File: src/rtl/uart_start_bit_if.sv
// Serial-line side of the uart_rx start-bit stage: oversample tick, raw line and frame-done in,
// start / false-start pulses and busy level out.
interface uart_start_bit_if;
  logic i_en;
  logic i_rx;
  logic i_frame_done;
  logic o_start;
  logic o_false_start;
  logic o_busy;

  modport master (
    output i_en, i_rx, i_frame_done,
    input  o_start, o_false_start, o_busy
  );

  modport slave (
    input  i_en, i_rx, i_frame_done,
    output o_start, o_false_start, o_busy
  );
endinterface

File: src/rtl/uart_start_bit.sv
// Purpose: synchronise rx, detect start-bit falling edge, validate by 3-sample mid-bit majority vote.
// Latency: SYNC_STAGES cycles line->rx_s; o_start/o_false_start one cycle after the k=OSR/2+1 tick.
// Backpressure: none; re-arming is held off until frame_done and the line is seen high on a tick.
module uart_start_bit #(
  parameter int OSR         = 16,
  parameter int SYNC_STAGES = 2
) (
  input  logic             i_clk,
  input  logic             i_rst,
  uart_start_bit_if.slave  bus
);

  localparam int CW = $clog2(OSR);
  localparam logic [CW-1:0] K_V0  = CW'(OSR/2 - 1);
  localparam logic [CW-1:0] K_V1  = CW'(OSR/2);
  localparam logic [CW-1:0] K_DEC = CW'(OSR/2 + 1);

  typedef enum logic [1:0] {
    IDLE   = 2'd0,
    VERIFY = 2'd1,
    FRAME  = 2'd2,
    REARM  = 2'd3
  } state_t;

  state_t                 state_q, state_d;
  logic [SYNC_STAGES-1:0] sync_q;
  logic                   rx_s;
  logic [CW-1:0]          cnt_q, cnt_d, k_now;
  logic                   v0_q, v1_q, v0_d, v1_d;
  logic                   vote_low;
  logic                   start_q, false_q, busy_q;
  logic                   start_d, false_d, busy_d;

  // Sync chain resets to idle-high so a reset never looks like a start edge.
  always_ff @(posedge i_clk) begin
    if (i_rst) sync_q <= '1;
    else       sync_q <= {sync_q[SYNC_STAGES-2:0], bus.i_rx};
  end

  assign rx_s  = sync_q[SYNC_STAGES-1];
  assign k_now = cnt_q + CW'(1);

  // Third vote is the sample taken on the decision tick itself.
  assign vote_low = (~v0_q & ~v1_q) | (~v0_q & ~rx_s) | (~v1_q & ~rx_s);

  always_ff @(posedge i_clk) begin
    if (i_rst) begin
      state_q <= IDLE;
      cnt_q   <= '0;
      v0_q    <= 1'b0;
      v1_q    <= 1'b0;
      start_q <= 1'b0;
      false_q <= 1'b0;
      busy_q  <= 1'b0;
    end else begin
      state_q <= state_d;
      cnt_q   <= cnt_d;
      v0_q    <= v0_d;
      v1_q    <= v1_d;
      start_q <= start_d;
      false_q <= false_d;
      busy_q  <= busy_d;
    end
  end

  always_comb begin
    state_d = state_q;
    cnt_d   = cnt_q;
    v0_d    = v0_q;
    v1_d    = v1_q;
    unique case (state_q)
      IDLE: begin
        if (bus.i_en && !rx_s) begin
          state_d = VERIFY;
          cnt_d   = '0;
        end
      end
      VERIFY: begin
        if (bus.i_en) begin
          cnt_d = k_now;
          if (k_now == K_V0) v0_d = rx_s;
          if (k_now == K_V1) v1_d = rx_s;
          if (k_now == K_DEC) state_d = vote_low ? FRAME : IDLE;
        end
      end
      // Frame-done is a level/pulse from the stop-bit stage, so it is not tick-gated.
      FRAME: begin
        if (bus.i_frame_done) state_d = REARM;
      end
      REARM: begin
        if (bus.i_en && rx_s) state_d = IDLE;
      end
      default: state_d = IDLE;
    endcase
  end

  always_comb begin
    start_d = 1'b0;
    false_d = 1'b0;
    busy_d  = (state_d != IDLE);
    if (state_q == VERIFY && bus.i_en && k_now == K_DEC) begin
      start_d = vote_low;
      false_d = ~vote_low;
    end
  end

  assign bus.o_start       = start_q;
  assign bus.o_false_start = false_q;
  assign bus.o_busy        = busy_q;

endmodule

File: src/flat_wrapper.sv
// flat-port wrapper written by rule: the top's interface ports become plain ports
module uart_start_bit_flat 
#(
  parameter int OSR         = 16,
  parameter int SYNC_STAGES = 2
)
  (i_clk, i_rst, bus_i_en, bus_i_rx, bus_i_frame_done, bus_o_start, bus_o_false_start, bus_o_busy);
  uart_start_bit_if bus_i ();
  input  logic i_clk;
  input  logic i_rst;
  input wire logic [$bits(bus_i.i_en)-1:0] bus_i_en;
  input wire logic [$bits(bus_i.i_rx)-1:0] bus_i_rx;
  input wire logic [$bits(bus_i.i_frame_done)-1:0] bus_i_frame_done;
  output wire logic [$bits(bus_i.o_start)-1:0] bus_o_start;
  output wire logic [$bits(bus_i.o_false_start)-1:0] bus_o_false_start;
  output wire logic [$bits(bus_i.o_busy)-1:0] bus_o_busy;
  assign bus_i.i_en = bus_i_en;
  assign bus_i.i_rx = bus_i_rx;
  assign bus_i.i_frame_done = bus_i_frame_done;
  assign bus_o_start = bus_i.o_start;
  assign bus_o_false_start = bus_i.o_false_start;
  assign bus_o_busy = bus_i.o_busy;
  uart_start_bit #(.OSR(OSR), .SYNC_STAGES(SYNC_STAGES)) u_core (.i_clk(i_clk), .i_rst(i_rst), .bus(bus_i));
endmodule
File: config.mk
export PLATFORM = ihp-sg13g2
export DESIGN_NAME = uart_start_bit_flat
export DESIGN_NICKNAME = d
export VERILOG_FILES = /design/src/rtl/uart_start_bit_if.sv /design/src/rtl/uart_start_bit.sv /design/src/flat_wrapper.sv
export SDC_FILE = /design/constraint.sdc
export NUM_CORES = 1
export LEC_CHECK = 0
export ABC_AREA = 1
export BUFFER_PORTS_ARGS = -buffer_cell sg13g2_buf_2
export CAP_MARGIN = 20
export CORE_AREA = 20 20 83 86
export CTS_CLUSTER_SIZE = 8
export DETAILED_ROUTE_END_ITERATION = 16
export DIE_AREA = 0 0 103 106
export GPL_TIMING_DRIVEN = 0
export PLACE_DENSITY = 0.47
export SLEW_MARGIN = 30
export SYNTH_ARGS = -nofsm -noshare
export SYNTH_HDL_FRONTEND = slang
export SYNTH_SLANG_ARGS = --single-unit
File: constraint.sdc
create_clock -name i_clk -period 1 [get_ports i_clk]
set_clock_uncertainty 0.05 [all_clocks]
set_input_delay 0.05 -clock i_clk [delete_from_list [all_inputs] [get_ports i_clk]]
set_output_delay 0.05 -clock i_clk [all_outputs]
set_load 0.03 [all_outputs]
==> results summary, run 1 <==
The run finished with clean final reports. The global-route track usage on Metal4 is 0%. The later pin in the worst-skew pair is clocked with a latency of 0.17 ns. The core area is 3774 um2. By count the netlist is led by sg13g2_dfrbpq_1 (13), sg13g2_nand3_1 (9), sg13g2_nand2_1 (7), sg13g2_nand2_2 (7). The final number of max-transition violations is 0. The number of H-tree levels came out at 1. The clock root buffer master is sg13g2_buf_2.

The final layout net count is 111. Data arrives at the worst endpoint at 0.88 ns. The fraction of final layout cells sized beyond drive strength 1 came out at 29.52%.

Setup total negative slack on the finished layout was measured at 0 ns. The hold violation total from the final report was 0. The largest fanout on the critical path came out at 5. The synthesized area is 1237 um2. Counting every sink on the clock net gives 13.

In the synthesized netlist the dominant register cell turns out to be sg13g2_dfrbpq_1. The number of warning messages in the yosys log came out at 1. The post-route antenna net violation count came out at 0. The global-route Metal3 utilization came out at 3.950%. Yosys attributes the largest share of cell area to sg13g2_dfrbpq_1 (51%), sg13g2_nand3_1 (6.6%), sg13g2_nand2_2 (6.2%). The number of gates resized after CTS came out at 0. The post-detailed-route DRC marker count came out at 0.

The width of the die is ~100 um. For this configuration, the core starts out at a cell density of approximately a third. The number of global-route vias before repair came out at about 570.

The clock period minus worst slack is 0.8678 ns. The number of optimization iterations in the first detailed-route pass is 4. The final worst-path cycle share is 86.78%. Setup violations remaining at the end of the flow were counted as 0. The worst supply voltage drop on vdd came out at 4.056 mV. The count of distinct cell types in the synthesized netlist is 18. The routed layout has 532 vias. The via-per-instance ratio came out at a little over 5.

The standby leakage power came out at 150.0 nW. The floorplan row count is 16. The number of maximum-capacitance violations is 0. STA classifies the critical path startpoint as a register. The slew at the pin closest to its max-slew limit came out at 0.1756 ns.

The CTS tree is done. The power per standard cell area is 641.1 nW/um2. Pin placement for this block handled 8 I/O pins. The final cell area excluding filler cells came out at 1444 um2. The count of buffers inserted at the top-level ports came out at 7. The nature of the critical path endpoint is a register.

The clock-pin slew on the worst setup and hold paths came out at 0.08 ns. Entering global routing, the biggest net connects 9 pins. Setup repair after global routing left no endpoint under its margin.

The die area is 10920 um2. The maximum clock insertion buffer count came out at 2. The total global routing overflow is 0. The total clock buffers created by CTS came out at 3. The number of antenna violations at the first check in global routing is 0. The number of max-fanout violations in the final report is 0. The min-delay analysis places its worst path in the category input pin to register.

Summed over its instances, the top area cell type makes up approximately half of the synthesized netlist area. The total wire length is around 1.8 mm. The vertical die dimension is about 110 um. The global routing usage on Metal2 is 7.494%. The flop and latch count out of synthesis is 13.

The design received a total of 0 well taps at floorplan. The maximum operating frequency came out at 1152 MHz. After filler insertion, the fill cell instance count of the layout stands at 249. By startpoint and endpoint, the worst setup path is classified as register to register.

The wire length of the first global-routing pass is 3.211 mm. The overall fraction of global-route tracks in use came out at under 10%. The endpoint required time on the critical path came out at ~1.0 ns. Routability-driven placement finished with a final weighted congestion of 0.4639. Averaged over all synthesized cells, the footprint is 15.47 um2.

Once the clock tree was built, the setup fixing pass inserted 0 buffers. The count of inserted antenna diode cells is 0. The placed wire-length estimate is 1.441 mm. The detailed-route wire length per cell came out at 17.25 um. The layer carrying the most global-route usage is Metal2. The largest total area in the synthesized netlist belongs to sg13g2_dfrbpq_1. The number of instances in the synthesized netlist came out at 80. By instance count, the leading cell after synthesis is sg13g2_dfrbpq_1.

The number of violations reported at the end of detailed-routing iteration 0 came out at 32. Relative to the synthesized area, the layout overhead comes to 16.72%. The headroom to the max-slew limit is 93.00%. The share of the yosys chip area belonging to registers is around 51%.

In this run the cell area measured after placement is 1395 um2.
==> state kept, by name, summed over array words and instances (netlist names) <==
register / flops
u_core.state_q: 2
u_core.cnt_q: 4
u_core.sync_q: 2
u_core.bus.o_start: 1
u_core.bus.o_false_start: 1
u_core.bus.o_busy: 1
u_core.v0_q: 1
u_core.v1_q: 1
==> worst max-delay path, stage by stage (launching register included) <==
cell             delay, ns
sg13g2_dfrbpq_1       0.25
sg13g2_nand2_2        0.09
sg13g2_nor2_2         0.08
sg13g2_nand2_2        0.07
sg13g2_nand2_2        0.04
sg13g2_nand2_1        0.05
sg13g2_nand2_1        0.04
sg13g2_nor2b_2        0.09
==> final timing paths <==
check | start | endpoint | slack, ns | cells after the start
worst min register to register | u_core.sync_q[0]$_SDFF_PP1_ | u_core.sync_q[1]$_SDFF_PP1_ | 0.24 | 1
worst max register to register | u_core.cnt_q[1]$_SDFFE_PP0P_ | u_core.v0_q$_SDFFE_PP0P_ | 0.13 | 7
worst min-delay path | bus_i_en | u_core.cnt_q[3]$_SDFFE_PP0P_ | 0.05 | 3
worst max-delay path | u_core.cnt_q[1]$_SDFFE_PP0P_ | u_core.v0_q$_SDFFE_PP0P_ | 0.13 | 7
==> report_power, final <==
part | switching, mW | internal [mW] | total (mW)
logic | 0.0295 | 0.0176 | 0.0471
clock network | 0.110 | 0.0636 | 0.173
registers | 0.00584 | 0.700 | 0.706
total | 0.145 | 0.781 | 0.926
==> stage by stage <==
step           utilization, %  hold WS [ns]  power, mW  setup slack (ns)  std cells
5_1_grt                 38.27       0.04638     0.9605           0.04490        105
3_5_place_dp            36.97        0.1686     0.7654            0.1694        100
6_report                38.27       0.04567     0.9260            0.1322        105
3_3_place_gp            36.78        0.1621     0.7642            0.1680         99
2_1_floorplan               -       0.09675     0.7493            0.2445         92
4_1_cts                 38.27       0.03327     0.9348            0.1364        105
==> cell usage in the layout (no fill, tap or decap), types with 2 or more instances in the layout <==
master and instances:
sg13g2_nand2_2 7, sg13g2_inv_2 5, sg13g2_nor2b_2 2, sg13g2_nand2b_1 6
sg13g2_a21oi_1 5, sg13g2_buf_2 10, sg13g2_nand4_1 2, sg13g2_nand2_1 7
sg13g2_nor2_2 5, sg13g2_o21ai_1 4, sg13g2_inv_1 7, sg13g2_nand3_1 9
sg13g2_nor2b_1 3, sg13g2_tiehi 13, sg13g2_nor2_1 2, sg13g2_dfrbpq_1 13
==> metal layers <==
metal | part of all wire (%) | routed length [um]
Metal5 | 0 | 0
Metal4 | 2.9 | 53
Metal3 | 41 | 742
Metal2 | 56 | 1015
==> cell families (layout without fill, tap and decap cells) <==
| logic type | Yosys count | after routing | share of synthesized area (%) |
|---|---|---|---|
| and+or+nand+nor | 43 | 43 | 32.85 |
| DFF | 13 | 13 | 51.47 |
| buffers and inverters | 12 | 25 | 6.452 |
| AOI/OAI and AO/OA | 11 | 11 | 8.648 |
| other | 1 | 13 | 0.5865 |
==> timing repair <==
action | CTS | global route
setup endpoints to repair | 0 | 0
hold buffers | 1 | 0
hold endpoints to repair | 1 | 0
==> cell type report <==
type	count	area [um2]	area share (%)
clock buffers	3	27.22	1.884
clock inverters	1	5.443	0.3769
inverters	12	79.83	5.528
multi-input cells	54	513.5	35.55
flip-flops and latches	13	636.9	44.10
tie cells	13	94.35	6.533
repair buffers	9	87.09	6.030
No activity file was read; power rests on OpenSTA's default activity.
==> run 2, diff against run 1 <==
Settings changed: PLACE_DENSITY 0.47 to unset.
Clock period 1 ns to 0.8 ns, I/O delays scaled along.
==> results summary, run 2 (synthesis results as in run 1) <==
The total wire length is 1.967 mm (+8.6%). The final count of negative-setup-slack endpoints is 8 (+8). The number of max-fanout violations in the final report came out at 0 (unchanged). In this run the clock root is driven by a sg13g2_buf_2. The number of maximum-capacitance violations is 0 (unchanged). The final worst-path cycle share came out at 105.3% (+19 points). The final layout net count came out at 118 (+6.3%).

The number of optimization iterations in the first detailed-route pass came out at 4 (unchanged). The total global routing overflow was 0 (unchanged). The count of placed standard cells including taps came to 100 (unchanged). The number of top-level design ports came to 8 (unchanged). The maximum clock insertion buffer count is 2 (unchanged).

The area taken by multi-input logic gates was 535.2 um2 (+4.2%). The width of the die is 103 um (unchanged). The endpoint required time on the critical path was 0.80 ns (-0.22 ns). The largest fanout on the critical path came out at 3 (-2). The count of inserted antenna diode cells came to 0 (unchanged). The final reports fail on negative setup slack. The via count came to 582 (+9.4%). The clock latency on the worst-skew pair is 0.18 ns (about the same). The post-route worst hold slack is 0.02599 ns (-0.01967 ns). The top cell types in the final layout, fill and taps aside, are sg13g2_tiehi (13), sg13g2_buf_2 (11), sg13g2_nand2_2 (10), sg13g2_nand3_1 (9), sg13g2_dfrbpq_1 (8). Counting flops per register, the top entry is u_core.cnt_q. The core area came out at 3774 um2 (unchanged). The area added between synthesis and finish is 23.46%. The via-per-instance ratio came out at 5.196 (+2.6%). The placed wire-length estimate came out at 1.448 mm (+0.51%). The data arrival time of the critical path came out at 0.85 ns (-0.03 ns). The slew at the pin closest to its max-slew limit is 0.1890 ns (+0.01346 ns). The power per standard cell area is 762.2 nW/um2 (+19%). The flip-flop count of the largest register, all copies and words added came out at 4 (unchanged).

The accumulated negative setup slack came out at -0.2279 ns (-0.2279 ns). The number of violations reported at the end of detailed-routing iteration 0 came out at 18 (-44%). The clock-pin slew on the worst setup and hold paths came out at 0.08 ns (about the same). The floorplan row count is 16 (unchanged). The final estimated routing congestion in global placement came out at 0.4697 (+1.3%). The hold violation total from the final report was 0 (unchanged).

The layer carrying the most global-route usage is Metal2. The type of the worst min-delay path is input pin to register. The library cell used most frequently in the layout, excluding fill and tap cells, is sg13g2_tiehi. In this run the most critical hold path is launched from i_rst.

The worst supply voltage drop on vdd came out at 2.801 mV (-31%). The number of H-tree levels was 1 (unchanged). The final number of max-transition violations was 0 (unchanged). The pin count of the biggest net entering global routing came out at 9 (unchanged). The post-route antenna net violation count came out at 0 (unchanged). In this run the critical register-to-register path is launched from u_core.state_q[1]$_SDFF_PP0_. The instance count along the most critical hold path came out at 4 (+1).

TritonCTS built the clock tree. Setup repair after global routing could not meet its margin everywhere. The maximum operating frequency came to 1187 MHz (+3.0%). The global-route track usage on Metal4 is 0% (unchanged).

The detailed-route wire length per cell is 17.56 um (+1.8%). The storage element area came out at 645.9 um2 (+1.4%). The fraction of final layout cells sized beyond drive strength 1 came out at 37.50% (+8.0 points). The total clock buffers created by CTS was 3 (unchanged).

The startpoint-to-endpoint class of the critical path is register to register. The count of buffers inserted at the top-level ports is 7 (unchanged). The number of global-route vias before repair came to 557 (-1.4%). The number of antenna violations at the first check in global routing is 0 (unchanged).

The clock sink count came out at 13 (unchanged). The die area came out at 10920 um2 (unchanged). The post-place setup slack came to -0.04967 ns (-0.2191 ns). The initial standard-cell utilization of the core came out at 32.79% (unchanged). The global-route Metal3 utilization is 4.345% (+0.39 points). The clock period minus worst slack was 0.8428 ns (-0.02508 ns).

For hold timing, the worst endpoint is u_core.cnt_q[0]$_SDFFE_PP0P_. The capturing point of the worst reg2reg path is u_core.v0_q$_SDFFE_PP0P_. The vertical die dimension was 106 um (unchanged).

The worst reg-to-reg setup slack came out at -0.04 ns (-0.17 ns). In the final layout, the registers with the most flip-flops are u_core.cnt_q: 4 flops, u_core.state_q: 2 flops, u_core.sync_q: 2 flops. The wire length of the first global-routing pass came out at 3.139 mm (-2.2%). The global routing usage on Metal2 is 6.713% (-0.78 points). The overall fraction of global-route tracks in use came out at 2.678% (-0.048 points). The non-filler instance count after layout came out at 112 (+6.7%). The run finished, with violations left. The element type at the critical path start is a register. The fill cell instance count of the final layout is 247 (-0.80%). The headroom to the max-slew limit came to 92.46% (-0.54 points). The inserted tap cell count came out at 0 (unchanged). The minimum setup slack in the final design is -0.04276 ns (-0.1749 ns). The worst setup path is captured at a register. The count of cells along the worst register-to-register path came out at 8 (+1).

The standby leakage power was 144.2 nW (-3.8%). The post-detailed-route DRC marker count was 0 (unchanged).
-- run 2: cell count changes in the layout (fill, tap and decap cells not counted) --
cell / previous run / this run
sg13g2_a21oi_1: 5 / 3
sg13g2_a21oi_2: 1 / 3
sg13g2_nand2_1: 7 / 4
sg13g2_dfrbpq_2: 0 / 5
sg13g2_buf_2: 10 / 11
sg13g2_nand2_2: 7 / 10
sg13g2_dfrbpq_1: 13 / 8
sg13g2_buf_1: 1 / 7
-- run 2: timing repair --
item | CTS | global route
resized for setup | 3 | 8
setup buffers | 4 | 3
hold endpoints to repair | 1 | 0
pin swaps | 4 | 6
setup endpoints to repair | 6 | 11
hold buffers | 1 | 0
-- run 2: routing by layer --
metal,wire (um),part of all wire (%),vias to the layer above
Metal1,-,-,319
Metal2,1042,53,253
Metal3,895,46,10
Metal4,29,1.5,0
Metal5,0,0,-
-- run 2: worst max-delay path, stage by stage (launching register included) --
cell	delay, ns
sg13g2_dfrbpq_2	0.22
sg13g2_inv_4	0.03
sg13g2_nand2_2	0.07
sg13g2_inv_2	0.05
sg13g2_nand2_2	0.05
sg13g2_nor2_2	0.08
sg13g2_nand2_2	0.06
sg13g2_nand2_2	0.03
sg13g2_nor2b_2	0.08
-- run 2: where the power goes --
group | total, mW | switching (mW) | internal, mW
Combinational | 0.0646 | 0.0398 | 0.0247
Sequential | 0.886 | 0.00740 | 0.879
Clock | 0.214 | 0.134 | 0.0793
-- run 2: per-stage QoR --
step	total power, mW	instance area [um2]	util, %
2_1_floorplan	0.9366	1325	-
3_5_place_dp	0.9566	1395	36.97
4_1_cts	1.166	1479	39.18
3_3_place_gp	0.9543	1388	36.78
5_1_grt	1.200	1528	40.48
6_report	1.164	1528	40.48
-- run 2: final cells by class --
class	count	area share, %
inverters	12	5.226
clock inverters	1	0.3563
multi-input cells	54	35.04
clock buffers	3	1.781
flip-flops and latches	13	42.28
tie cells	13	6.176
repair buffers	16	9.145
-- run 2: worst max path at each step --
| stage | startpoint | end | slack [ns] | depth (start not counted) |
|---|---|---|---|---|
| after floorplan | u_core.cnt_q[1]$_SDFFE_PP0P_ | u_core.v0_q$_SDFFE_PP0P_ | 0.04 | 7 |
| after global placement | u_core.state_q[1]$_SDFF_PP0_ | u_core.state_q[0]$_SDFF_PP0_ | -0.02 | 6 |
| after detailed placement | u_core.cnt_q[1]$_SDFFE_PP0P_ | u_core.v0_q$_SDFFE_PP0P_ | -0.05 | 7 |
| after CTS | u_core.state_q[1]$_SDFF_PP0_ | u_core.v0_q$_SDFFE_PP0P_ | -0.04 | 8 |
| after global routing | u_core.cnt_q[2]$_SDFFE_PP0P_ | u_core.v0_q$_SDFFE_PP0P_ | -0.12 | 6 |
| final | u_core.state_q[1]$_SDFF_PP0_ | u_core.v0_q$_SDFFE_PP0P_ | -0.04 | 8 |
==> run 3, diff against run 2 <==
Settings changed: GPL_TIMING_DRIVEN 0 to unset, PLACE_DENSITY_LB_ADDON set to 0.08.
==> results summary, run 3 (synthesis results as in run 1) <==
The worst setup path is launched from a register. The endpoint required time on the critical path came out at 0.82 ns (+0.02 ns). The worst reg-to-reg setup slack is -0.04 ns (about the same).

The number of top-level design ports is 8 (unchanged). The clock-pin slew on the worst setup and hold paths is 0.08 ns (about the same). The final reports fail on negative setup slack. The number of violations reported at the end of detailed-routing iteration 0 is 29 (+11).

The commonest non-fill, non-tap cell in the layout is sg13g2_buf_1. The total global routing overflow came out at 0 (unchanged). The wire length of the first global-routing pass is 3.240 mm (+3.2%). The final core area utilization was 43.27% (+2.8 points). The headroom to the max-slew limit is 94.61% (+2.1 points). The overall fraction of global-route tracks in use is 2.765% (+0.087 points).

The vertical die dimension was 106 um (unchanged). The floorplan row count is 16 (unchanged). The final count of negative-setup-slack endpoints came out at 7 (-1). The post-route antenna net violation count came to 0 (unchanged). The fraction of final layout cells sized beyond drive strength 1 is 36.29% (-1.2 points). The die area was 10920 um2 (unchanged).

The clock period minus worst slack came out at 0.8439 ns (+0.001179 ns). The flip-flop count of the largest register, all copies and words added is 4 (unchanged). The number of optimization iterations in the first detailed-route pass came out at 4 (unchanged).

The number of max-fanout violations in the final report came out at 0 (unchanged). The final estimated routing congestion in global placement was 0.4677 (-0.43%). Clock tree synthesis selected as its root buffer the cell sg13g2_buf_2. The post-detailed-route DRC marker count is 0 (unchanged). The core area was 3774 um2 (unchanged). The number of H-tree levels came out at 1 (unchanged). The number of antenna violations at the first check in global routing came out at 0 (unchanged). The placed wire-length estimate came out at 1.497 mm (+3.4%).

The number of buffers and inverters on the critical path is 2 (unchanged). TritonCTS built the clock tree. The hold violation total from the final report is 0 (unchanged). Setup repair after global routing could not meet its margin everywhere. The inserted tap cell count came out at 0 (unchanged).

The most numerous cell type found on the critical path is sg13g2_nand2_2. The flow ran to the end, but the final reports show violations. The via count came out at 577 (-0.86%). The critical path is of the register to register type.

The width of the die is 103 um (unchanged). The final cell area excluding filler cells is 1633 um2 (+6.9%). The delay of the slowest critical-path stage is 0.23 ns (about the same). The largest fanout on the critical path was 3 (unchanged). The count of buffers inserted at the top-level ports is 7 (unchanged). The sum of Metal3 wire segment lengths after detailed routing was 823 um (-8.0%). The slowest stage of the critical path belongs to the cell sg13g2_dfrbpq_2.

The clock sink count was 13 (unchanged). The routed length on Metal2 is 1.113 mm (+6.8%). Grouping stages by cell kind, the critical path spends the most delay in simple AND/OR/NAND/NOR gates. The total wire length is 1.960 mm (-0.36%). From synthesis to final layout, the design area changed by 31.96%. The final worst-path cycle share was 105.5% (+0.15 points).

The critical path goes through inv_4, buf_1, nor2_2, nand2_2, nand2_2, nand2_2, nand2_2, nor2b_2. The post-place instance area came to 1475 um2 (+5.7%). The largest registers in the layout are u_core.cnt_q: 4 flops, u_core.state_q: 2 flops, u_core.sync_q: 2 flops. The power per standard cell area came to 716.0 nW/um2 (-6.1%). The post-place setup slack was -0.01564 ns (+0.03403 ns). The initial standard-cell utilization of the core is 32.79% (unchanged). The final layout net count came out at 130 (+10%). The final number of max-transition violations came to 0 (unchanged). The pin count of the biggest net entering global routing came out at 9 (unchanged).

The wire length on Metal4 is 23 um (-21%). The number of global-route vias before repair is 599 (+7.5%). The via-per-instance ratio came out at 4.653 (-10%). The detailed-route wire length per cell is 15.81 um (-10%). The minimum setup slack in the final design is -0.04394 ns (-0.001179 ns). The accumulated negative setup slack came to -0.1619 ns (+0.06598 ns).

The type of the worst min-delay path is input pin to register. The largest register by flop count is u_core.cnt_q. The number of maximum-capacitance violations is 0 (unchanged). In the layout the commonest cells are sg13g2_buf_1 (19), sg13g2_tiehi (13), sg13g2_buf_2 (11), sg13g2_nand2_2 (10), sg13g2_nand3_1 (9). The data arrival time of the critical path came out at 0.86 ns (about the same). The total clock buffers created by CTS came out at 3 (unchanged). The worst supply voltage drop on vdd is 5.630 mV (+100%). The maximum clock insertion buffer count came out at 2 (unchanged).

The slew at the pin closest to its max-slew limit came to 0.1353 ns (-0.05379 ns). The clock latency on the worst-skew pair came out at 0.17 ns (about the same). The count of inserted antenna diode cells was 0 (unchanged).

The standby leakage power is 136.8 nW (-5.1%). The power consumption is 1.169 mW (+0.40%). The maximum operating frequency is 1185 MHz (-0.14%). The worst setup path is captured at a register.
==> run 3: layer usage <==
metal	up-vias	track usage, %	share of wire [%]
Metal1	343	-	-
Metal3	4	4.378	42
Metal2	230	7.080	57
Metal4	0	0	1.2
Metal5	-	0	0
==> run 3: per-stage QoR <==
| stage | std cells | hold WS, ns |
|---|---|---|
| finish | 124 | 0.05128 |
| global route | 124 | 0.05246 |
| CTS | 120 | 0.03893 |
| detailed placement | 111 | 0.1546 |
| global placement | 111 | 0.1548 |
| floorplan | 92 | 0.08675 |
==> run 3: path summary, 6_finish.rpt <==
check                                                   from                           end  cells after the start
worst min register to register   u_core.sync_q[0]$_SDFF_PP1_   u_core.sync_q[1]$_SDFF_PP1_                      1
worst min-delay path                                bus_i_en  u_core.cnt_q[3]$_SDFFE_PP0P_                      3
worst max register to register  u_core.cnt_q[2]$_SDFFE_PP0P_      u_core.v0_q$_SDFFE_PP0P_                      8
worst max-delay path            u_core.cnt_q[2]$_SDFFE_PP0P_      u_core.v0_q$_SDFFE_PP0P_                      8
==> run 3: cell type report <==
cell class / count / area [um2]
fill: 255 / 2141
inverter: 12 / 88.91
clock inverter: 1 / 5.443
timing repair buffer: 28 / 226.8
clock buffer: 3 / 27.22
tie: 13 / 94.35
multi-input combinational: 54 / 544.3
sequential: 13 / 645.9
==> run 3: where the power goes <==
group          total (mW)  internal (mW)  switching, mW
clock               0.210         0.0792          0.131
sequential          0.887          0.878        0.00802
combinational      0.0727         0.0310         0.0417
total                1.17          0.989          0.180
==> run 3: tightest hold or removal path, cell delays in order <==
cell	delay [ns]
sg13g2_buf_2	0.10
sg13g2_nand4_1	0.07
sg13g2_o21ai_1	0.04
==> run 3: timing repair <==
action,CTS,global route
hold buffers,1,0
setup buffers,4,7
gates resized for setup,7,9
pin swaps,6,9
endpoints found under the setup margin,9,11
endpoints found under the hold margin,1,0
